Note: the PDK is modified. The flow below ran on ASAP7 with modified .lib files, in which the cells' delays, pin capacitances and power were randomly rescaled. The results are therefore not those of the original ASAP7. The other PDK files (.lef, .gds, wire RC) are unchanged.

### src/rtl/rc4_decrypt_core.sv
// rc4_decrypt_core: self-contained RC4 engine (S-box init, key schedule, PRGA
// decrypt) driving external single-port S RAM, encrypted ROM and decrypted RAM.
// Memory reads: address in cycle n, data sampled at the end of cycle n+1.
// Timing: INIT 256 cycles, T_ksa = 6 cycles per KSA iteration,
// T_prga = 8 cycles per PRGA byte; total busy = 256 + 256*6 + n*8.
module rc4_decrypt_core #(
  parameter int KEY_LENGTH  = 3,
  parameter int MSG_LENGTH  = 32,
  parameter bit CHECK_ASCII = 1'b1,
  parameter int AW          = $clog2(MSG_LENGTH)
) (
  input  logic                    CLOCK_50,
  input  logic                    reset,
  input  logic                    start,
  input  logic [8*KEY_LENGTH-1:0] secret_key,
  output logic [7:0]              s_address,
  output logic [7:0]              s_data,
  output logic                    s_wren,
  input  logic [7:0]              s_q,
  output logic [AW-1:0]           enc_address,
  input  logic [7:0]              enc_q,
  output logic [AW-1:0]           dec_address,
  output logic [7:0]              dec_data,
  output logic                    dec_wren,
  output logic                    busy,
  output logic                    done,
  output logic                    key_valid
);

  typedef enum logic [4:0] {
    ST_IDLE, ST_INIT,
    K_RDI, K_WI, K_RDJ, K_WJ, K_WRI, K_WRJ,
    P_RDI, P_WI, P_RDJ, P_WJ, P_WRI, P_WRJ, P_RDF, P_WF,
    ST_DONE
  } state_e;

  state_e                  state_q, state_d;
  logic [7:0]              i_q, i_d, j_q, j_d, si_q, si_d, sj_q, sj_d;
  logic [5:0]              kidx_q, kidx_d;
  logic [AW-1:0]           k_q, k_d;
  logic [8*KEY_LENGTH-1:0] key_q, key_d;
  logic                    valid_q, valid_d;
  logic [7:0]              keyByte;
  logic [7:0]              plainByte;
  logic                    plainOk;

  // Select key byte (i mod KEY_LENGTH) from the latched key, MSB byte first
  always_comb begin
    keyByte = 8'h00;
    for (int b = 0; b < KEY_LENGTH; b++) begin
      if (kidx_q == 6'(b)) keyByte = key_q[8*(KEY_LENGTH-1-b) +: 8];
    end
  end

  assign plainByte = s_q ^ enc_q;
  assign plainOk   = !CHECK_ASCII ||
                     ((plainByte >= 8'h61) && (plainByte <= 8'h7A)) ||
                     (plainByte == 8'h20);

  // State register with synchronous reset
  always_ff @(posedge CLOCK_50) begin
    if (reset) state_q <= ST_IDLE;
    else       state_q <= state_d;
  end

  // Datapath registers: indices, swap operands, latched key and verdict
  always_ff @(posedge CLOCK_50) begin
    if (reset) begin
      i_q <= '0; j_q <= '0; si_q <= '0; sj_q <= '0;
      kidx_q <= '0; k_q <= '0; key_q <= '0; valid_q <= 1'b0;
    end else begin
      i_q <= i_d; j_q <= j_d; si_q <= si_d; sj_q <= sj_d;
      kidx_q <= kidx_d; k_q <= k_d; key_q <= key_d; valid_q <= valid_d;
    end
  end

  // Next-state and datapath update logic for the three RC4 phases
  always_comb begin
    state_d = state_q;
    i_d = i_q; j_d = j_q; si_d = si_q; sj_d = sj_q;
    kidx_d = kidx_q; k_d = k_q; key_d = key_q; valid_d = valid_q;
    case (state_q)
      ST_IDLE, ST_DONE: begin
        if (start) begin
          key_d = secret_key;
          i_d = '0; j_d = '0; kidx_d = '0; k_d = '0; valid_d = 1'b0;
          state_d = ST_INIT;
        end
      end
      ST_INIT: begin
        i_d = i_q + 8'd1;
        if (i_q == 8'd255) state_d = K_RDI;
      end
      K_RDI: state_d = K_WI;
      K_WI: begin
        si_d = s_q;
        j_d = j_q + s_q + keyByte;
        state_d = K_RDJ;
      end
      K_RDJ: state_d = K_WJ;
      K_WJ: begin
        sj_d = s_q;
        state_d = K_WRI;
      end
      K_WRI: state_d = K_WRJ;
      K_WRJ: begin
        i_d = i_q + 8'd1;
        kidx_d = (kidx_q == 6'(KEY_LENGTH - 1)) ? 6'd0 : kidx_q + 6'd1;
        if (i_q == 8'd255) begin
          j_d = '0;
          k_d = '0;
          state_d = P_RDI;
        end else begin
          state_d = K_RDI;
        end
      end
      P_RDI: begin
        i_d = i_q + 8'd1;
        state_d = P_WI;
      end
      P_WI: begin
        si_d = s_q;
        j_d = j_q + s_q;
        state_d = P_RDJ;
      end
      P_RDJ: state_d = P_WJ;
      P_WJ: begin
        sj_d = s_q;
        state_d = P_WRI;
      end
      P_WRI: state_d = P_WRJ;
      P_WRJ: state_d = P_RDF;
      P_RDF: state_d = P_WF;
      P_WF: begin
        if (!plainOk) begin
          valid_d = 1'b0;
          state_d = ST_DONE;
        end else if (k_q == AW'(MSG_LENGTH - 1)) begin
          valid_d = 1'b1;
          state_d = ST_DONE;
        end else begin
          k_d = k_q + 1'b1;
          state_d = P_RDI;
        end
      end
      default: state_d = ST_IDLE;
    endcase
  end

  // Memory strobes and status outputs decoded from the current state
  always_comb begin
    s_address = '0; s_data = '0; s_wren = 1'b0;
    enc_address = '0; dec_address = '0; dec_data = '0; dec_wren = 1'b0;
    busy = (state_q != ST_IDLE) && (state_q != ST_DONE);
    done = (state_q == ST_DONE);
    key_valid = (state_q == ST_DONE) && valid_q;
    case (state_q)
      ST_INIT: begin
        s_address = i_q; s_data = i_q; s_wren = 1'b1;
      end
      K_RDI, K_WI, P_WI:  s_address = i_q;
      P_RDI:              s_address = i_q + 8'd1;
      K_RDJ, K_WJ, P_RDJ, P_WJ: s_address = j_q;
      K_WRI, P_WRI: begin
        s_address = i_q; s_data = sj_q; s_wren = 1'b1;
      end
      K_WRJ, P_WRJ: begin
        s_address = j_q; s_data = si_q; s_wren = 1'b1;
      end
      P_RDF: s_address = si_q + sj_q;
      P_WF: begin
        s_address = si_q + sj_q;
        dec_address = k_q; dec_data = plainByte; dec_wren = 1'b1;
      end
      default: ;
    endcase
    if ((state_q >= P_RDI) && (state_q <= P_WF)) enc_address = k_q;
  end

endmodule

### config.mk
export PLATFORM = asap7
export DESIGN_NAME = rc4_decrypt_core
export DESIGN_NICKNAME = d
export VERILOG_FILES = /design/src/rtl/rc4_decrypt_core.sv
export SDC_FILE = /design/constraint.sdc
export NUM_CORES = 1
export LEC_CHECK = 0
export BUFFER_PORTS_ARGS = -buffer_cell BUFx4_ASAP7_75t_R
export CAP_MARGIN = 20
export CORE_ASPECT_RATIO = 0.8
export CORE_MARGIN = 0.75
export CORE_UTILIZATION = 43
export CORNER = TC
export CTS_BUF_LIST = BUFx16f_ASAP7_75t_R
export DETAILED_ROUTE_END_ITERATION = 8
export PLACE_DENSITY_LB_ADDON = 0.05
export SLEW_MARGIN = 20
export SYNTH_ARGS = -nofsm -noshare
export SYNTH_HDL_FRONTEND = slang
export SYNTH_SLANG_ARGS = --single-unit
export TC_NLDM_LIB_FILES = /design/modified/asap7sc7p5t_AO_RVT_TT_nldm_211120.lib /design/modified/asap7sc7p5t_INVBUF_RVT_TT_nldm_220122.lib /design/modified/asap7sc7p5t_OA_RVT_TT_nldm_211120.lib /design/modified/asap7sc7p5t_SIMPLE_RVT_TT_nldm_211120.lib /design/modified/asap7sc7p5t_SEQ_RVT_TT_nldm_220123.lib
### constraint.sdc
# times in ps, capacitances in fF
create_clock -name CLOCK_50 -period 680 [get_ports CLOCK_50]
set_input_delay 34 -clock CLOCK_50 [delete_from_list [all_inputs] [get_ports CLOCK_50]]
set_output_delay 34 -clock CLOCK_50 [all_outputs]
set_load 2 [all_outputs]
### asap7_excerpts/config.mk
# Excerpt of asap7/config.mk
# The design's config.mk overrides what is set with ?=.
export DONT_USE_CELLS          = *x1p*_ASAP7* *xp*_ASAP7*
export DONT_USE_CELLS          += SDF* ICG*
export MIN_ROUTING_LAYER       ?= M2
export MIN_CLK_ROUTING_LAYER   ?= M4
export MAX_ROUTING_LAYER       ?= M7
### asap7_excerpts/tech.lef
# Excerpt of asap7/lef/asap7_tech_1x_201209.lef
LAYER M1
  TYPE ROUTING ;
  DIRECTION VERTICAL ;
  PITCH 0.036 ;
  WIDTH 0.018 ;
END M1
LAYER M2
  TYPE ROUTING ;
  DIRECTION HORIZONTAL ;
  WIDTH 0.018 ;
  PITCH 0.045 0.036 ;
END M2
LAYER M3
  TYPE ROUTING ;
  DIRECTION VERTICAL ;
  PITCH 0.036 ;
  WIDTH 0.018 ;
END M3
LAYER M4
  TYPE ROUTING ;
  DIRECTION HORIZONTAL ;
  PITCH 0.048 ;
  WIDTH 0.024 ;
END M4
LAYER M5
  TYPE ROUTING ;
  DIRECTION VERTICAL ;
  PITCH 0.048 ;
  WIDTH 0.024 ;
END M5
LAYER M6
  TYPE ROUTING ;
  DIRECTION HORIZONTAL ;
  PITCH 0.064 ;
  WIDTH 0.032 ;
END M6
LAYER M7
  TYPE ROUTING ;
  DIRECTION VERTICAL ;
  PITCH 0.064 ;
  WIDTH 0.032 ;
  TYPE ROUTING ;
  DIRECTION VERTICAL ;
END M7
# Excerpt of asap7/lef/asap7sc7p5t_28_R_1x_220121a.lef
SITE asap7sc7p5t
  CLASS CORE ;
  SIZE 0.054 BY 0.270 ;
END asap7sc7p5t
### asap7_excerpts/setRC.tcl
# Excerpt of asap7/setRC.tcl
# Resistance in kohm and capacitance in fF, per um of wire. Final timing uses extracted values instead.
set_layer_rc -layer M2 -resistance 4.62311E-02 -capacitance 1.84542E-01
set_layer_rc -layer M3 -resistance 3.63251E-02 -capacitance 1.53955E-01
set_layer_rc -layer M4 -resistance 2.03083E-02 -capacitance 1.89434E-01
set_layer_rc -layer M5 -resistance 1.93005E-02 -capacitance 1.71593E-01
set_layer_rc -layer M6 -resistance 1.18619E-02 -capacitance 1.76146E-01
set_layer_rc -layer M7 -resistance 1.25311E-02 -capacitance 1.47030E-01
set_wire_rc -signal -resistance 3.23151E-02 -capacitance 1.73323E-01
set_wire_rc -clock -resistance 5.13971E-02 -capacitance 1.44549E-01
### asap7_excerpts/modified/cells.lib
/* modified .lib: these are not the original PDK's values */
/* An excerpt, not the whole library; the values are the modified ones that the flow read. It holds,
   for a selection of cell families, the type with the most total area after synthesis of run 1. It
   also covers part of the worst setup path after layout of run 1. Some of that path's arcs have
   their delay table, with only the index points near the path's slews and loads. Where several
   tables fit an arc's edges, the slowest sets its delay; tables that set no delay on this path are
   left out. The other tables are samples, cut to their first index points. Units and nominal
   conditions, the same in each file, are given once. Everything else is left out. */
/* /design/modified/asap7sc7p5t_AO_RVT_TT_nldm_211120.lib (modified) */
library (asap7sc7p5t_AO_RVT_TT_nldm_211120) {
  delay_model : table_lookup;
  capacitive_load_unit (1,ff);
  leakage_power_unit : "1pW";
  time_unit : "1ps";
  voltage_unit : "1V";
  input_threshold_pct_fall : 50;
  input_threshold_pct_rise : 50;
  nom_voltage : 0.7;
  output_threshold_pct_fall : 50;
  output_threshold_pct_rise : 50;
  slew_lower_threshold_pct_fall : 10;
  slew_lower_threshold_pct_rise : 10;
  slew_upper_threshold_pct_fall : 90;
  slew_upper_threshold_pct_rise : 90;
  lu_table_template (delay_template_7x7_x1) {
    variable_1 : input_net_transition;
    variable_2 : total_output_net_capacitance;
  }
  cell (AO21x1_ASAP7_75t_R) {
    area : 0.08748;
    leakage_power () {
      value : 63.0932;
    }
    pin (Y) {
      direction : output;
      function : "(A1 * A2) + (B)";
      max_capacitance : 46.08;
      timing () {
        related_pin : "A1";
        timing_sense : positive_unate;
        timing_type : combinational;
        cell_rise (delay_template_7x7_x1) {
          index_1 ("5, 10");
          index_2 ("0.72, 1.44");
          values ( \
            "21.7088, 25.9696", \
            "23.1512, 27.41" \
          );
        }
      }
    }
    pin (A1) {
      direction : input;
      capacitance : 0.583826;
    }
    pin (A2) {
      direction : input;
      capacitance : 0.598521;
    }
    pin (B) {
      direction : input;
      capacitance : 0.599274;
    }
  }
}
/* /design/modified/asap7sc7p5t_INVBUF_RVT_TT_nldm_220122.lib (modified) */
library (asap7sc7p5t_INVBUF_RVT_TT_nldm_211120) {
  lu_table_template (delay_template_7x7_x1) {
    variable_1 : input_net_transition;
    variable_2 : total_output_net_capacitance;
  }
  cell (BUFx2_ASAP7_75t_R) {
    area : 0.0729;
    leakage_power () {
      value : 77.7628;
    }
    pin (Y) {
      direction : output;
      function : "A";
      max_capacitance : 92.16;
    }
    pin (A) {
      direction : input;
      capacitance : 0.571679;
    }
  }
  cell (BUFx6f_ASAP7_75t_R) {
    area : 0.1458;
    pin (Y) {
      direction : output;
      function : "A";
      max_capacitance : 184.32;
      timing () {
        related_pin : "A";
        timing_sense : positive_unate;
        timing_type : combinational;
        cell_rise (delay_template_7x7_x1) {
          index_1 ("10, 20");
          index_2 ("2.88, 5.76");
          values ( \
            "17.5693, 20.1549", \
            "21.1063, 23.6815" \
          );
        }
      }
    }
    pin (A) {
      direction : input;
      capacitance : 1.28707;
    }
  }
  cell (INVx1_ASAP7_75t_R) {
    area : 0.04374;
    leakage_power () {
      value : 31.2069;
    }
    pin (Y) {
      direction : output;
      function : "!A";
      max_capacitance : 46.08;
      timing () {
        related_pin : "A";
        timing_sense : negative_unate;
        timing_type : combinational;
        cell_rise (delay_template_7x7_x1) {
          index_1 ("20, 40, 80");
          index_2 ("0.72, 1.44");
          values ( \
            "11.8251, 15.574", \
            "16.0037, 21.1126", \
            "21.5055, 28.6858" \
          );
        }
      }
    }
    pin (A) {
      direction : input;
      capacitance : 0.638526;
    }
  }
}
/* /design/modified/asap7sc7p5t_OA_RVT_TT_nldm_211120.lib (modified) */
library (asap7sc7p5t_OA_RVT_TT_nldm_211120) {
  lu_table_template (delay_template_7x7_x1) {
    variable_1 : input_net_transition;
    variable_2 : total_output_net_capacitance;
  }
  power_lut_template (power_template_7x7_x1) {
    variable_1 : input_transition_time;
    variable_2 : total_output_net_capacitance;
  }
  cell (OA211x2_ASAP7_75t_R) {
    area : 0.11664;
    leakage_power () {
      value : 68.1318;
    }
    pin (Y) {
      direction : output;
      function : "(A1 * B * C) + (A2 * B * C)";
      max_capacitance : 92.16;
      internal_power () {
        related_pin : "C";
        when : "(!A1 * A2 * B)";
        rise_power (power_template_7x7_x1) {
          index_1 ("5, 10");
          index_2 ("1.44, 2.88, 5.76");
          values ( \
            "0.105822, 0.109298, 0.113739", \
            "0.104713, 0.108267, 0.113014" \
          );
        }
      }
    }
    pin (A1) {
      direction : input;
      capacitance : 0.488092;
    }
    pin (A2) {
      direction : input;
      capacitance : 0.516908;
    }
    pin (B) {
      direction : input;
      capacitance : 0.393812;
    }
    pin (C) {
      direction : input;
      capacitance : 0.404454;
    }
  }
  cell (OAI22x1_ASAP7_75t_R) {
    area : 0.1458;
    pin (Y) {
      direction : output;
      function : "(!A1 * !A2) + (!B1 * !B2)";
      max_capacitance : 46.08;
      timing () {
        related_pin : "B1";
        timing_sense : negative_unate;
        timing_type : combinational;
        when : "(A1 * A2 * !B2)";
        cell_rise (delay_template_7x7_x1) {
          index_1 ("10, 20");
          index_2 ("0.72, 1.44");
          values ( \
            "19.1666, 23.2072", \
            "22.8217, 26.9557" \
          );
        }
      }
    }
    pin (A1) {
      direction : input;
      capacitance : 1.07027;
    }
    pin (A2) {
      direction : input;
      capacitance : 1.2082;
    }
    pin (B1) {
      direction : input;
      capacitance : 0.978748;
    }
    pin (B2) {
      direction : input;
      capacitance : 1.12179;
    }
  }
}
/* /design/modified/asap7sc7p5t_SIMPLE_RVT_TT_nldm_211120.lib (modified) */
library (asap7sc7p5t_SIMPLE_RVT_TT_nldm_211120) {
  lu_table_template (delay_template_7x7_x1) {
    variable_1 : input_net_transition;
    variable_2 : total_output_net_capacitance;
  }
  power_lut_template (power_template_7x7_x1) {
    variable_1 : input_transition_time;
    variable_2 : total_output_net_capacitance;
  }
  cell (AND3x1_ASAP7_75t_R) {
    area : 0.08748;
    leakage_power () {
      value : 61.4636;
    }
    pin (Y) {
      direction : output;
      function : "(A * B * C)";
      max_capacitance : 46.08;
      timing () {
        related_pin : "A";
        timing_sense : positive_unate;
        timing_type : combinational;
        cell_rise (delay_template_7x7_x1) {
          index_1 ("5, 10");
          index_2 ("0.72, 1.44");
          values ( \
            "27.598, 32.3639", \
            "29.2307, 34.0562" \
          );
        }
      }
    }
    pin (A) {
      direction : input;
      capacitance : 0.53078;
    }
    pin (B) {
      direction : input;
      capacitance : 0.497714;
    }
    pin (C) {
      direction : input;
      capacitance : 0.497061;
    }
  }
  cell (MAJx2_ASAP7_75t_R) {
    area : 0.13122;
    leakage_power () {
      value : 68.8243;
    }
    pin (Y) {
      direction : output;
      function : "(A * B) + (A * C) + (B * C)";
      max_capacitance : 92.16;
      timing () {
        related_pin : "C";
        timing_sense : positive_unate;
        timing_type : combinational;
        when : "(!A * B)";
        cell_fall (delay_template_7x7_x1) {
          index_1 ("10, 20");
          index_2 ("1.44, 2.88");
          values ( \
            "50.5602, 56.8183", \
            "55.6267, 61.8864" \
          );
        }
      }
    }
    pin (A) {
      direction : input;
      capacitance : 0.442237;
    }
    pin (B) {
      direction : input;
      capacitance : 0.834505;
    }
    pin (C) {
      direction : input;
      capacitance : 0.709667;
    }
  }
  cell (NAND2x1_ASAP7_75t_R) {
    area : 0.08748;
    leakage_power () {
      value : 56.566;
    }
    pin (Y) {
      direction : output;
      function : "(!A) + (!B)";
      max_capacitance : 46.08;
      timing () {
        related_pin : "A";
        timing_sense : negative_unate;
        timing_type : combinational;
        cell_rise (delay_template_7x7_x1) {
          index_1 ("5, 10");
          index_2 ("0.72, 1.44, 2.88");
          values ( \
            "13.594, 17.4771, 25.0509", \
            "15.8412, 19.8517, 27.4002" \
          );
        }
      }
      internal_power () {
        related_pin : "B";
        rise_power (power_template_7x7_x1) {
          index_1 ("5, 10");
          index_2 ("0.72, 1.44");
          values ( \
            "0.122154, 0.127013", \
            "0.117348, 0.121155" \
          );
        }
      }
    }
    pin (A) {
      direction : input;
      capacitance : 0.722834;
    }
    pin (B) {
      direction : input;
      capacitance : 0.722942;
    }
  }
  cell (NOR2x1_ASAP7_75t_R) {
    area : 0.08748;
    leakage_power () {
      value : 36.9283;
    }
    pin (Y) {
      direction : output;
      function : "(!A * !B)";
      max_capacitance : 46.08;
      timing () {
        related_pin : "A";
        timing_sense : negative_unate;
        timing_type : combinational;
        cell_rise (delay_template_7x7_x1) {
          index_1 ("5, 10, 20");
          index_2 ("0.72, 1.44, 2.88");
          values ( \
            "13.7693, 17.9317, 26.1318", \
            "16, 20.1953, 28.438", \
            "19.5418, 24.2101, 32.497" \
          );
        }
      }
    }
    pin (A) {
      direction : input;
      capacitance : 0.700952;
    }
    pin (B) {
      direction : input;
      capacitance : 0.712026;
    }
  }
  cell (OR2x2_ASAP7_75t_R) {
    area : 0.08748;
    pin (Y) {
      direction : output;
      function : "(A) + (B)";
      max_capacitance : 92.16;
      timing () {
        related_pin : "A";
        timing_sense : positive_unate;
        timing_type : combinational;
        cell_rise (delay_template_7x7_x1) {
          index_1 ("40, 80");
          index_2 ("1.44, 2.88, 5.76");
          values ( \
            "45.9542, 51.2181, 60.6235", \
            "58.6039, 64.0491, 73.5379" \
          );
        }
      }
    }
    pin (A) {
      direction : input;
      capacitance : 0.430709;
    }
    pin (B) {
      direction : input;
      capacitance : 0.442649;
    }
  }
  cell (OR3x1_ASAP7_75t_R) {
    area : 0.08748;
    leakage_power () {
      value : 61.2476;
    }
    pin (Y) {
      direction : output;
      function : "(A) + (B) + (C)";
      max_capacitance : 46.08;
    }
    pin (A) {
      direction : input;
      capacitance : 0.502783;
    }
    pin (B) {
      direction : input;
      capacitance : 0.470103;
    }
    pin (C) {
      direction : input;
      capacitance : 0.470346;
    }
  }
  cell (XNOR2x2_ASAP7_75t_R) {
    area : 0.16038;
    leakage_power () {
      value : 82.7879;
    }
    pin (Y) {
      direction : output;
      function : "(A * B) + (!A * !B)";
      max_capacitance : 92.16;
      timing () {
        related_pin : "B";
        timing_sense : negative_unate;
        timing_type : combinational;
        when : "!A";
        cell_rise (delay_template_7x7_x1) {
          index_1 ("40, 80");
          index_2 ("1.44, 2.88");
          values ( \
            "42.1893, 45.8877", \
            "49.8468, 53.5536" \
          );
        }
      }
    }
    pin (A) {
      direction : input;
      capacitance : 0.719765;
    }
    pin (B) {
      direction : input;
      capacitance : 0.695858;
    }
  }
}
/* /design/modified/asap7sc7p5t_SEQ_RVT_TT_nldm_220123.lib (modified) */
library (asap7sc7p5t_SEQ_RVT_TT_nldm_220123) {
  lu_table_template (delay_template_7x7) {
    variable_1 : input_net_transition;
    variable_2 : total_output_net_capacitance;
  }
  power_lut_template (passive_power_template_7x1) {
    variable_1 : input_transition_time;
  }
  cell (DFFHQNx1_ASAP7_75t_R) {
    area : 0.2916;
    leakage_power () {
      value : 137.842;
    }
    pin (QN) {
      direction : output;
      function : "IQN";
      max_capacitance : 46.08;
      timing () {
        related_pin : "CLK";
        timing_sense : non_unate;
        timing_type : rising_edge;
        cell_fall (delay_template_7x7) {
          index_1 ("10, 20");
          index_2 ("0.72, 1.44, 2.88");
          values ( \
            "66.9321, 74.3604, 86.17", \
            "71.5775, 79.0079, 90.8151" \
          );
        }
      }
    }
    pin (CLK) {
      direction : input;
      capacitance : 0.332315;
      internal_power () {
        when : "(!D * !QN)";
        fall_power (passive_power_template_7x1) {
          index_1 ("5, 10");
          values ( \
            "0.464808, 0.462028" \
          );
        }
      }
    }
    pin (D) {
      direction : input;
      capacitance : 0.391175;
    }
    ff (IQN,IQNN) {
      clocked_on : "CLK";
      next_state : "!D";
    }
  }
}
Results with the modified .lib:
**Cells and area after synthesis of run 1, for the excerpt's cell types**

Cells by type:

| library cell | count | total area (um^2) |
|---|---|---|
| DFFHQNx1 | 73 | 21.287 |
| OA211x2 | 54 | 6.299 |
| NAND2x1 | 58 | 5.074 |
| XNOR2x2 | 26 | 4.170 |
| AO21x1 | 41 | 3.587 |
| INVx1 | 75 | 3.280 |
| AND3x1 | 34 | 2.974 |
| NOR2x1 | 30 | 2.624 |
| BUFx2 | 31 | 2.260 |
| OR3x1 | 25 | 2.187 |
| MAJx2 | 12 | 1.575 |
| OR2x2 | 17 | 1.487 |
| OAI22x1 | 3 | 0.437 |
| other types (31) | 168 | 22.293 |
| total | 647 | 79.534 |

**Worst setup path after layout of run 1, arc by arc**

Extracted parasitics: loads include the wires, and delays are computed at the effective capacitance, not at the whole load.

- Path type: register -> output
- Launch clock arrival: 51.5 ps

Arcs:

| library cell | pins | transitions | wire delay to the input (ps) | slew at the input (ps) | fanout | load (fF) | arc delay (ps) |
|---|---|---|---|---|---|---|---|
| DFFHQNx1 | CLK to QN | rise to fall | 0.0 | 11.4 | 2 | 1.30 | 73.5 |
| OR2x2 | B to Y | fall to fall | 0.1 | 33.5 | 2 | 1.31 | 47.7 |
| MAJx2 | A to Y | fall to fall | 0.1 | 17.2 | 1 | 0.89 | 49.6 |
| MAJx2 | C to Y | fall to fall | 0.1 | 18.6 | 1 | 1.06 | 53.3 |
| INVx1 | A to Y | fall to rise | 0.1 | 21.1 | 1 | 1.27 | 14.9 |
| FAx1 | CI to CON | rise to fall | 0.1 | 17.1 | 1 | 0.69 | 31.3 |
| INVx1 | A to Y | fall to rise | 0.0 | 43.6 | 1 | 1.19 | 19.9 |
| FAx1 | CI to CON | rise to fall | 0.1 | 22.4 | 1 | 1.34 | 41.1 |
| FAx1 | CI to CON | fall to rise | 0.1 | 55.1 | 1 | 1.29 | 67.4 |
| FAx1 | CI to CON | rise to fall | 0.1 | 89.4 | 1 | 0.72 | 58.2 |
| XNOR2x2 | B to Y | fall to rise | 0.0 | 69.0 | 1 | 0.91 | 46.4 |
| XNOR2x2 | A to Y | rise to fall | 0.1 | 13.8 | 1 | 1.15 | 40.1 |
| OAI22x1 | B1 to Y | fall to rise | 0.1 | 12.5 | 1 | 0.55 | 19.1 |
| OR2x2 | A to Y | rise to rise | 0.0 | 47.7 | 1 | 1.51 | 48.6 |
| BUFx6f | A to Y | rise to rise | 0.2 | 19.0 | 1 | 2.13 | 20.0 |

- Arrival time: 684.3 ps
- Data required time: 646.0 ps
- Setup slack: -38.3 ps

Results with the modified .lib:
==> results of run 1 <==
sequential cells by signal, indices dropped and copies added (netlist names):
name and flops:
valid_q 1, i_q 8, key_q 24, kidx_q 6
si_q 8, state_q 5, k_q 5, j_q 8
sj_q 8
power groups by stage:
stage	clock [mW]	sequential (mW)	combinational, mW
2_1_floorplan	0	0.123	0.0935
3_3_place_gp	0	0.125	0.112
3_5_place_dp	0	0.125	0.113
4_1_cts	0.136	0.122	0.115
5_1_grt	0.141	0.123	0.122
6_report	0.135	0.122	0.115
timing repair:
item / 4_1_cts / 5_1_grt
gates resized for setup: 6 / 0
setup buffers: 4 / 2
setup endpoints to repair: 4 / 3
pin swaps: 12 / 9
stage by stage:
| step | area, um2 | utilization | setup WS [ps] | setup TNS (ps) |
|---|---|---|---|---|
| floorplan | 79.5 | - | 27.8 | 0 |
| global placement | 89.2 | 0.495 | -11.0 | -11.0 |
| detailed placement | 89.2 | 0.495 | -27.8 | -27.8 |
| CTS | 93.4 | 0.518 | -51.8 | -84.9 |
| global route | 93.6 | 0.519 | -59.3 | -112 |
| finish | 93.6 | 0.519 | -38.3 | -53.9 |
final cells by class:
| cell class | count | area [um2] |
|---|---|---|
| clock buffers | 10 | 3.21 |
| flip-flops and latches | 73 | 21.3 |
| clock inverters | 6 | 0.496 |
| fillers | 959 | 86.7 |
| repair buffers | 101 | 10.1 |
| inverters | 76 | 3.35 |
| multi-input cells | 466 | 52.6 |
| well taps | 88 | 2.57 |
logic make-up (layout without fill, tap and decap cells):
family | after synthesis | after routing | synth area share
DFF | 73 | 73 | 0.268
adders and majority gates | 19 | 19 | 0.0378
AOI/OAI and AO/OA | 195 | 195 | 0.298
and+or+nand+nor | 209 | 209 | 0.238
buffers and inverters | 108 | 193 | 0.0715
xor gates and xnor gates | 43 | 43 | 0.0869
critical path: stages, from the launching register on:
cell      delay [ps]
DFFHQNx1          74
OR2x2             48
MAJx2             50
MAJx2             53
INVx1             15
FAx1              31
INVx1             20
FAx1              41
FAx1              67
FAx1              58
XNOR2x2           46
XNOR2x2           40
OAI22x1           19
OR2x2             49
BUFx6f            20
layout by cell type, fill, tap and decap left out, types with 7 or more instances in the layout:
cell and n:
DFFHQNx1 73, AND4x1 7, AO221x1 10, AO32x1 7
OA21x2 25, OR4x1 7, FAx1 7, OA211x2 54
OR3x1 25, AND2x2 26, OA222x2 11, AOI21x1 13
XNOR2x2 26, AND3x1 34, XOR2x2 16, OAI21x1 7
AO21x1 41, INVx1 74, BUFx4 78, MAJx2 12
NAND2x1 58, BUFx16f 10, OR2x2 17, NOR2x1 30
BUFx3 20
layer usage:
metal,vias to the layer above,track usage,wire length [um]
M1,2436,-,-
M2,3451,0.272,874
M3,422,0.182,821
M4,57,0.0290,181
M5,0,0.0233,48
M6,0,0,0
M7,-,0,0
worst max-delay path by stage:
stage,depth (start not counted),to
after detailed placement,11,j_q[6]
after global routing,14,s_address[7]
after global placement,11,j_q[6]
after CTS,14,s_address[7]
after floorplan,14,s_address[7]
final,14,s_address[7]
==> run_results.csv, run 1 <==
group,metric,value,unit
power_and_ir_drop,power_density,3980,nW/um2
detailed_routing,drt_iter0_drc,156,
power_and_ir_drop,seqPwrFrac,0.328,
cts,cts_tree,"built",
sta,slew_violations,0,
sta,fin_crit,718,ps
logic_synthesis,synth_top_area_frac,0.268,
logic_synthesis,synth-main-ff-cell,"DFFHQNx1",
cts,clk_pin_slew,11,ps
hold_path,hp-class,"input pin to flop",
sta,worstMarginPinSlew,226,ps
detailed_routing,drc,0,
critical_path,critPathRequiredTime,646,ps
cts,cts_root_buf,"BUFx16f",
detailed_routing,ant_nets,0,
sta,min_period_over_period,1.06,
critical_path,reg2reg_setup_slack,57,ps
critical_path,end_kind,"output port",
sta,holdWs,12.1,ps
hold_path,whs_path_depth,2,
logic_synthesis,ys_ff_latch,73,
sta,max_freq,1390,MHz
detailed_routing,vias_per_cell,7.76,
global_route,first_global_vias,5779,
critical_path,worst_setup_path_start_kind,"flop",
outcome,violations,"negative setup slack",
global_route,grt_usage,0.104,
power_and_ir_drop,swShare,0.337,
cts,cts_max_level,3,
power_and_ir_drop,p_leak,49.9,nW
critical_path,cp-startpoint,"si_q[0]",
critical_path,reg2reg_from,"j_q[0]",
hold_path,hold_end,"kidx_q[5]",
logic_synthesis,synthArstFlopShare,0,
logic_synthesis,synth_nets,697,
cts,numCtsBuffers,9,
die,start_util,0.441,
sta,layout_setup_ws,-38.3,ps
die,design.portCount,82,
die,die-width,16.7,um
power_and_ir_drop,clkPwrFrac,0.363,
finish,final_net_count,777,
job,maxCapViolCount,0,
sta,fin_skew,3.81,ps
critical_path,criticalPathCategory,"flop to output port",
power_and_ir_drop,combPwrFrac,0.308,
detailed_routing,drtPass1Iterations,4,
cts,clk_path_buf_depth,2,
detailed_routing,routed_wl,1930,um
global_route,grt_first_pass_wirelength,2990,um
sta,setup_viol,2,
critical_path,r2r_cells,12,
outcome,status,"finished, violations left",
logic_synthesis,synth.most_common_cell,"INVx1",
logic_synthesis,synth_warnings,1,
logic_synthesis,synth_area_leader_cell,"DFFHQNx1",
power_and_ir_drop,intPower,247,uW
detailed_routing,vias,6366,
placement,place_inst,798,
logic_synthesis,avgSynthCellArea,0.123,um2
finish,layout-drive-gt1-share,0.443,
cts,cts_hold_buf,0,
cts,clock_sinks,73,
logic_synthesis,yosysSeqAreaShare,0.268,
global_route,grt-ovfl-total,0,
power_and_ir_drop,ir_worst_vdd,1.68,mV
logic_synthesis,netlist_area,79.5,um2
finish,area_delta_synth_final,17.7,%
cts,insertion_delay,52,ps
die,rows,44,
die,core-area,180,um2
power_and_ir_drop,p_total,372,uW
placement,gp_congestion,0.544,
critical_path,cp_max_fo,2,
sta,rsz0062_at_grt,"true",
finish,diodes,0,
critical_path,cp_data_arrival_time,684,ps
die,die_h,13.7,um
global_route,grt_max_degree,54,
sta,final_hold_viol_count,0,
power_and_ir_drop,switching_power,126,uW
critical_path,r2r_end,"j_q[6]",
logic_synthesis,synth_commonest_cells,"75 x INVx1, 73 x DFFHQNx1, 58 x NAND2x1",
logic_synthesis,synthTopCellsByArea,"DFFHQNx1 27%, OA211x2 7.9%, NAND2x1 6.4%, XNOR2x2 5.2%, AO21x1 4.5%",
logic_synthesis,synthCells,647,
detailed_routing,wl_per_cell,2.35,um
logic_synthesis,ys_types,44,
finish,final_cells,820,
placement,hpwlAfterDp,1440,um
die,die-area,228,um2
placement,port_buffers,81,
sta,max-slew-margin-rel,0.295,
hold_path,min_from,"reset",
Power figures use the tool's default switching activity.
==> inputs of run 2 (changes only) <==
CORE_UTILIZATION = 50   (was 43)
RECOVER_POWER = 50   (was not set)
Results with the modified .lib:
==> run 2 against run 1 <==
Compared with the run above:
- the flow still finishes with violations (negative setup slack)
- clock skew increased by 0.38 ps
- first-iteration DRC count decreased by 26%
- cell count decreased by 1.1%
- utilization increased by 7.7 points
- global-route usage increased by 1.1 points
- power decreased by 1.0%
- hold slack got worse by 0.66 ps
- clock power decreased by 3%
- setup slack improved by 0.73 ps
- critical path type unchanged
- critical endpoint unchanged
- largest cell class unchanged
- largest power group unchanged
==> run_results.csv, run 2 (synthesized netlist as in run 1, its figures left out) <==
group,metric,value,unit
finish,final_cells,811,
outcome,violations,"negative setup slack",
detailed_routing,ant_nets,0,
sta,max-slew-margin-rel,0.292,
finish,fillers,830,
placement,port_buffers,81,
die,rows,41,
sta,rsz0062_at_grt,"true",
finish,final_util,0.596,
die,die-area,199,um2
cts,cts_tree,"built",
critical_path,cp_max_fo,2,
global_route,grt_first_pass_wirelength,2950,um
placement,place_inst,790,
global_route,grt_usage,0.115,
sta,fin_skew,4.19,ps
sta,worstMarginPinSlew,227,ps
cts,clk_path_buf_depth,2,
sta,holdWs,11.4,ps
detailed_routing,vias,6412,
critical_path,worst-path-stages,14,
finish,multi_input_area,52.5,um2
critical_path,r2r_end,"j_q[6]",
finish,regArea,21.3,um2
finish,top_register,"key_q",
placement,dpl_cell_area,88.9,um2
finish,final_common_cell,"BUFx4",
placement,hpwlAfterDp,1420,um
critical_path,cp_data_arrival_time,684,ps
critical_path,criticalPathCategory,"flop to output port",
global_route,first_global_vias,5834,
finish,area_delta_synth_final,16.9,%
detailed_routing,drc,0,
cts,numCtsBuffers,9,
critical_path,r2r_cells,12,
power_and_ir_drop,p_leak,49.2,nW
cts,insertion_delay,53,ps
hold_path,whs_path_depth,2,
sta,setup_viol,2,
detailed_routing,drt_iter0_drc,116,
cts,clk_pin_slew,11,ps
sta,fin_crit,718,ps
critical_path,reg2reg_setup_slack,51,ps
die,design.portCount,82,
power_and_ir_drop,p_total,369,uW
hold_path,min_from,"reset",
critical_path,reg2reg_from,"j_q[0]",
die,core-area,156,um2
power_and_ir_drop,power_density,3960,nW/um2
critical_path,slowest_stage,"DFFHQNx1",
critical_path,path_delay_family,"adder cells",
cts,cts_hold_buf,0,
finish,layout-drive-gt1-share,0.438,
power_and_ir_drop,ir_worst_vdd,1.44,mV
die,die_h,12.8,um
detailed_routing,wl_per_cell,2.31,um
finish,largest_reg_flops,24,
critical_path,cp-startpoint,"si_q[0]",
hold_path,hold_end,"kidx_q[5]",
critical_path,end_kind,"output port",
placement,gp_congestion,0.575,
cts,clock_sinks,73,
detailed_routing,routed_wl,1880,um
critical_path,max_stage_delay,74,ps
sta,layout_setup_ws,-37.5,ps
hold_path,hp-class,"input pin to flop",
outcome,status,"finished, violations left",
global_route,grt_max_degree,42,
detailed_routing,drtPass1Iterations,4,
die,die-width,15.6,um
global_route,grt-ovfl-total,0,
detailed_routing,vias_per_cell,7.91,
sta,final_hold_viol_count,0,
critical_path,worst_setup_path_start_kind,"flop",
sta,max_freq,1390,MHz
sta,slew_violations,0,
finish,final_net_count,774,
cts,cts_max_level,3,
critical_path,cp_cell_sequence,"OR2x2 > MAJx2 > MAJx2 > INVx1 > FAx1 > INVx1 > FAx1 > FAx1 > FAx1 > XNOR2x2 > XNOR2x2 > OAI22x1 > OR2x2 > BUFx6f",
finish,post-route-cell-area,93.0,um2
critical_path,critPathRequiredTime,646,ps
critical_path,path_buf_inv,3,
critical_path,crit_path_frequent_cell,"FAx1",
finish,diodes,0,
job,maxCapViolCount,0,
finish,final_cell_mix,"78 x BUFx4, 75 x INVx1, 73 x DFFHQNx1",
cts,cts_root_buf,"BUFx16f",
die,start_util,0.510,
sta,min_period_over_period,1.06,
==> run 2: cell count changes in the layout (fill, tap and decap cells not counted), sizes merged <==
cell | before | now
BUF | 111 | 108
==> run 2: power by group <==
group	switching (mW)	total, mW	internal, mW
Combinational	0.0612	0.114	0.0524
Clock	0.0531	0.131	0.0782
Sequential	0.00819	0.124	0.115
==> run 2: final cells by class <==
type,count,share of cell area
timing repair buffer,98,0.105
inverter,76,0.0359
clock inverter,6,0.00455
tap,82,0.0257
sequential,73,0.229
multi-input combinational,466,0.565
clock buffer,10,0.0345
==> run 2: worst max-delay path by stage <==
| stage | endpoint | slack (ps) |
|---|---|---|
| 2_1_floorplan | s_address[7] | 28 |
| 3_3_place_gp | j_q[6] | -9 |
| 3_5_place_dp | j_q[6] | -21 |
| 4_1_cts | s_address[7] | -48 |
| 5_1_grt | s_address[7] | -67 |
| 6_report | s_address[7] | -38 |
==> run 2: stage by stage <==
| stage | TNS (ps) | setup slack (ps) |
|---|---|---|
| after floorplan | 0 | 27.8 |
| after global placement | -9.04 | -9.04 |
| after detailed placement | -21.4 | -21.4 |
| after CTS | -74.0 | -48.3 |
| after global routing | -139 | -66.7 |
| final | -49.8 | -37.5 |
==> run 2: metal layers <==
metal	track usage	vias to the layer above	wire, um
M3	0.210	485	831
M6	0	0	0
M4	0.0353	55	228
M1	-	2430	-
M7	0	-	0
M2	0.295	3442	775
M5	0.0252	0	39
==> run 2: what timing repair did <==
item / 4_1_cts / 5_1_grt
setup endpoints to repair: 4 / 3
setup buffers: 4 / 1
gates resized for setup: 4 / 0
pin swaps: 11 / 9
gates cloned: 0 / 0
==> run 2: worst register-to-register path, stage by stage (launching register included) <==
cell and delay (ps):
DFFHQNx1 74, INVx1 26, NAND2x1 20, FAx1 117
BUFx3 37, FAx1 41, INVx1 20, MAJx2 53
MAJx2 58, MAJx2 59, MAJx2 56, XNOR2x1 27
AO22x2 33
==> inputs of run 3 (changes only) <==
==> constraint.sdc (replaced) <==
# times in ps, capacitances in fF
create_clock -name CLOCK_50 -period 880 [get_ports CLOCK_50]
set_input_delay 44 -clock CLOCK_50 [delete_from_list [all_inputs] [get_ports CLOCK_50]]
set_output_delay 44 -clock CLOCK_50 [all_outputs]
set_load 5 [all_outputs]
Results with the modified .lib:
==> run 3 against run 2 <==
Compared with the run above:
- the run now ends clean
- power is 22% lower
- setup slack better by 160 ps
- register-to-register slack improved by 130 ps
- clock skew rose by 0.27 ps
- hold slack gained 9.7 ps
- largest cell class unchanged
- combinational power is 24% lower
- non-clock buffer count is 16 lower
- utilization fell by 0.78 points
- sequential share of layout area up 0.30 points
- critical endpoint unchanged
- global-route usage down 0.46 points
==> run_results.csv, run 3 (synthesized netlist as in run 1, its figures left out) <==
group,metric,value,unit
outcome,status,"completed",
sta,worstMarginPinSlew,229,ps
critical_path,cp_data_arrival_time,716,ps
placement,port_buffers,81,
power_and_ir_drop,power_density,3150,nW/um2
placement,place_inst,779,
detailed_routing,vias_per_cell,7.81,
critical_path,criticalPathCategory,"flop to output port",
cts,insertion_delay,53,ps
die,rows,41,
cts,cts_root_buf,"BUFx16f",
critical_path,max_stage_delay,85,ps
global_route,first_global_vias,5587,
power_and_ir_drop,switching_power,94.5,uW
detailed_routing,wl_m3,789,um
sta,min_period_over_period,0.863,
power_and_ir_drop,combPwrFrac,0.299,
power_and_ir_drop,p_leak,47.7,nW
sta,fin_skew,4.46,ps
die,die_h,12.8,um
power_and_ir_drop,p_total,289,uW
finish,post-route-cell-area,91.8,um2
hold_path,whs_path_depth,2,
die,start_util,0.510,
critical_path,slowest_stage,"DFFHQNx1",
critical_path,cp_max_fo,4,
sta,timing.setup.tns,0,ps
detailed_routing,wl_per_cell,2.28,um
critical_path,crit_path_frequent_cell,"FAx1",
finish,final_cells,795,
die,core-area,156,um2
power_and_ir_drop,seqPwrFrac,0.333,
detailed_routing,drt_iter0_drc,164,
cts,cts_max_level,3,
finish,layout-drive-gt1-share,0.425,
cts,cts_hold_buf,0,
sta,setup_viol,0,
global_route,grt_max_degree,42,
critical_path,critPathRequiredTime,836,ps
finish,diodes,0,
global_route,grt-ovfl-total,0,
finish,final_net_count,758,
detailed_routing,routed_wl,1810,um
detailed_routing,ant_nets,0,
cts,cts_tree,"built",
power_and_ir_drop,clkPwrFrac,0.368,
job,maxCapViolCount,0,
die,die-area,199,um2
placement,post-place-ws,173,ps
finish,area_delta_synth_final,15.4,%
cts,cts-resized-gates,0,
sta,slew_violations,0,
detailed_routing,vias,6207,
cts,cts_setup_buffers,0,
detailed_routing,drtPass1Iterations,4,
detailed_routing,drc,0,
critical_path,cp_cell_sequence,"OR2x2 > MAJx2 > MAJx2 > INVx1 > FAx1 > INVx1 > FAx1 > FAx1 > FAx1 > XNOR2x2 > XNOR2x2 > OAI22x1 > OR2x2 > BUFx4",
power_and_ir_drop,intPower,194,uW
hold_path,hp-class,"input pin to flop",
critical_path,r2r_cells,11,
power_and_ir_drop,swShare,0.327,
sta,layout_setup_ws,120,ps
cts,numCtsBuffers,9,
sta,fin_crit,760,ps
cts,clock_sinks,73,
power_and_ir_drop,ir_worst_vdd,1.27,mV
sta,final_hold_viol_count,0,
cts,clk_path_buf_depth,2,
finish,final_cell_mix,"81 x BUFx4, 75 x INVx1, 73 x DFFHQNx1",
finish,largest_reg_flops,24,
global_route,grt_first_pass_wirelength,2810,um
detailed_routing,wl_m4,185,um
detailed_routing,wirelength_m2,799,um
finish,final_common_cell,"BUFx4",
detailed_routing,topRoutingLayerUsed,"M5",
sta,max_freq,1320,MHz
finish,top_register,"key_q",
die,design.portCount,82,
placement,hpwlAfterDp,1390,um
placement,dpl_cell_area,87.9,um2
critical_path,end_kind,"output port",
cts,clk_pin_slew,11,ps
die,die-width,15.6,um
critical_path,worst_setup_path_start_kind,"flop",
sta,rsz0062_at_grt,"false",
sta,max-slew-margin-rel,0.285,
global_route,grt_usage,0.111,
placement,gp_congestion,0.565,
run 3: changes by cell type in the layout (fill, tap and decap cells not counted), moves of 2 or more:
cell / change
BUFx2: -3
BUFx3: -13
BUFx4: +3
BUFx4f: -2
run 3: path summary, 6_finish.rpt:
path,startpoint,end,slack [ps]
hold / removal,reset,kidx_q[5],21
hold reg to reg,valid_q,valid_q,93
setup / recovery,si_q[0],s_address[7],120
setup reg to reg,j_q[0],j_q[6],183
run 3: per-stage QoR:
stage	hold WS (ps)	utilization
4_1_cts	19.2	0.588
3_5_place_dp	78.3	0.564
2_1_floorplan	54.8	-
6_report	21.1	0.588
5_1_grt	20.8	0.588
3_3_place_gp	78.2	0.564
run 3: area by class of cell:
| class | instances | area, um2 |
|---|---|---|
| Fill cell | 880 | 64.3 |
| Sequential cell | 73 | 21.3 |
| Inverter | 76 | 3.34 |
| Clock buffer | 11 | 3.53 |
| Timing Repair Buffer | 82 | 8.35 |
| Tap cell | 82 | 2.39 |
| Clock inverter | 5 | 0.321 |
| Multi-Input combinational cell | 466 | 52.5 |
run 3: layer usage:
metal / GRT usage / up-vias
M2: 0.285 / 3375
M6: 0 / 0
M1: - / 2398
M3: 0.197 / 382
M5: 0.0200 / 0
M4: 0.0428 / 52
M7: 0 / -
run 3: power by group through the flow:
| stage | logic (mW) | clock network [mW] | registers [mW] |
|---|---|---|---|
| after global routing | 0.0908 | 0.111 | 0.0966 |
| final | 0.0864 | 0.106 | 0.0962 |
| after global placement | 0.0847 | 0 | 0.0980 |
| after CTS | 0.0859 | 0.108 | 0.0962 |
| after floorplan | 0.0733 | 0 | 0.0953 |
| after detailed placement | 0.0855 | 0 | 0.0980 |
run 3: worst max-delay path: cells and delay by family (launching register included):
family,cells,cell delay (ps)
AOI/OAI and AO/OA,1,19
buffers and inverters,3,66
DFF,1,85
and+or+nand+nor,2,103
xor gates and xnor gates,2,86
adders and majority gates,6,303
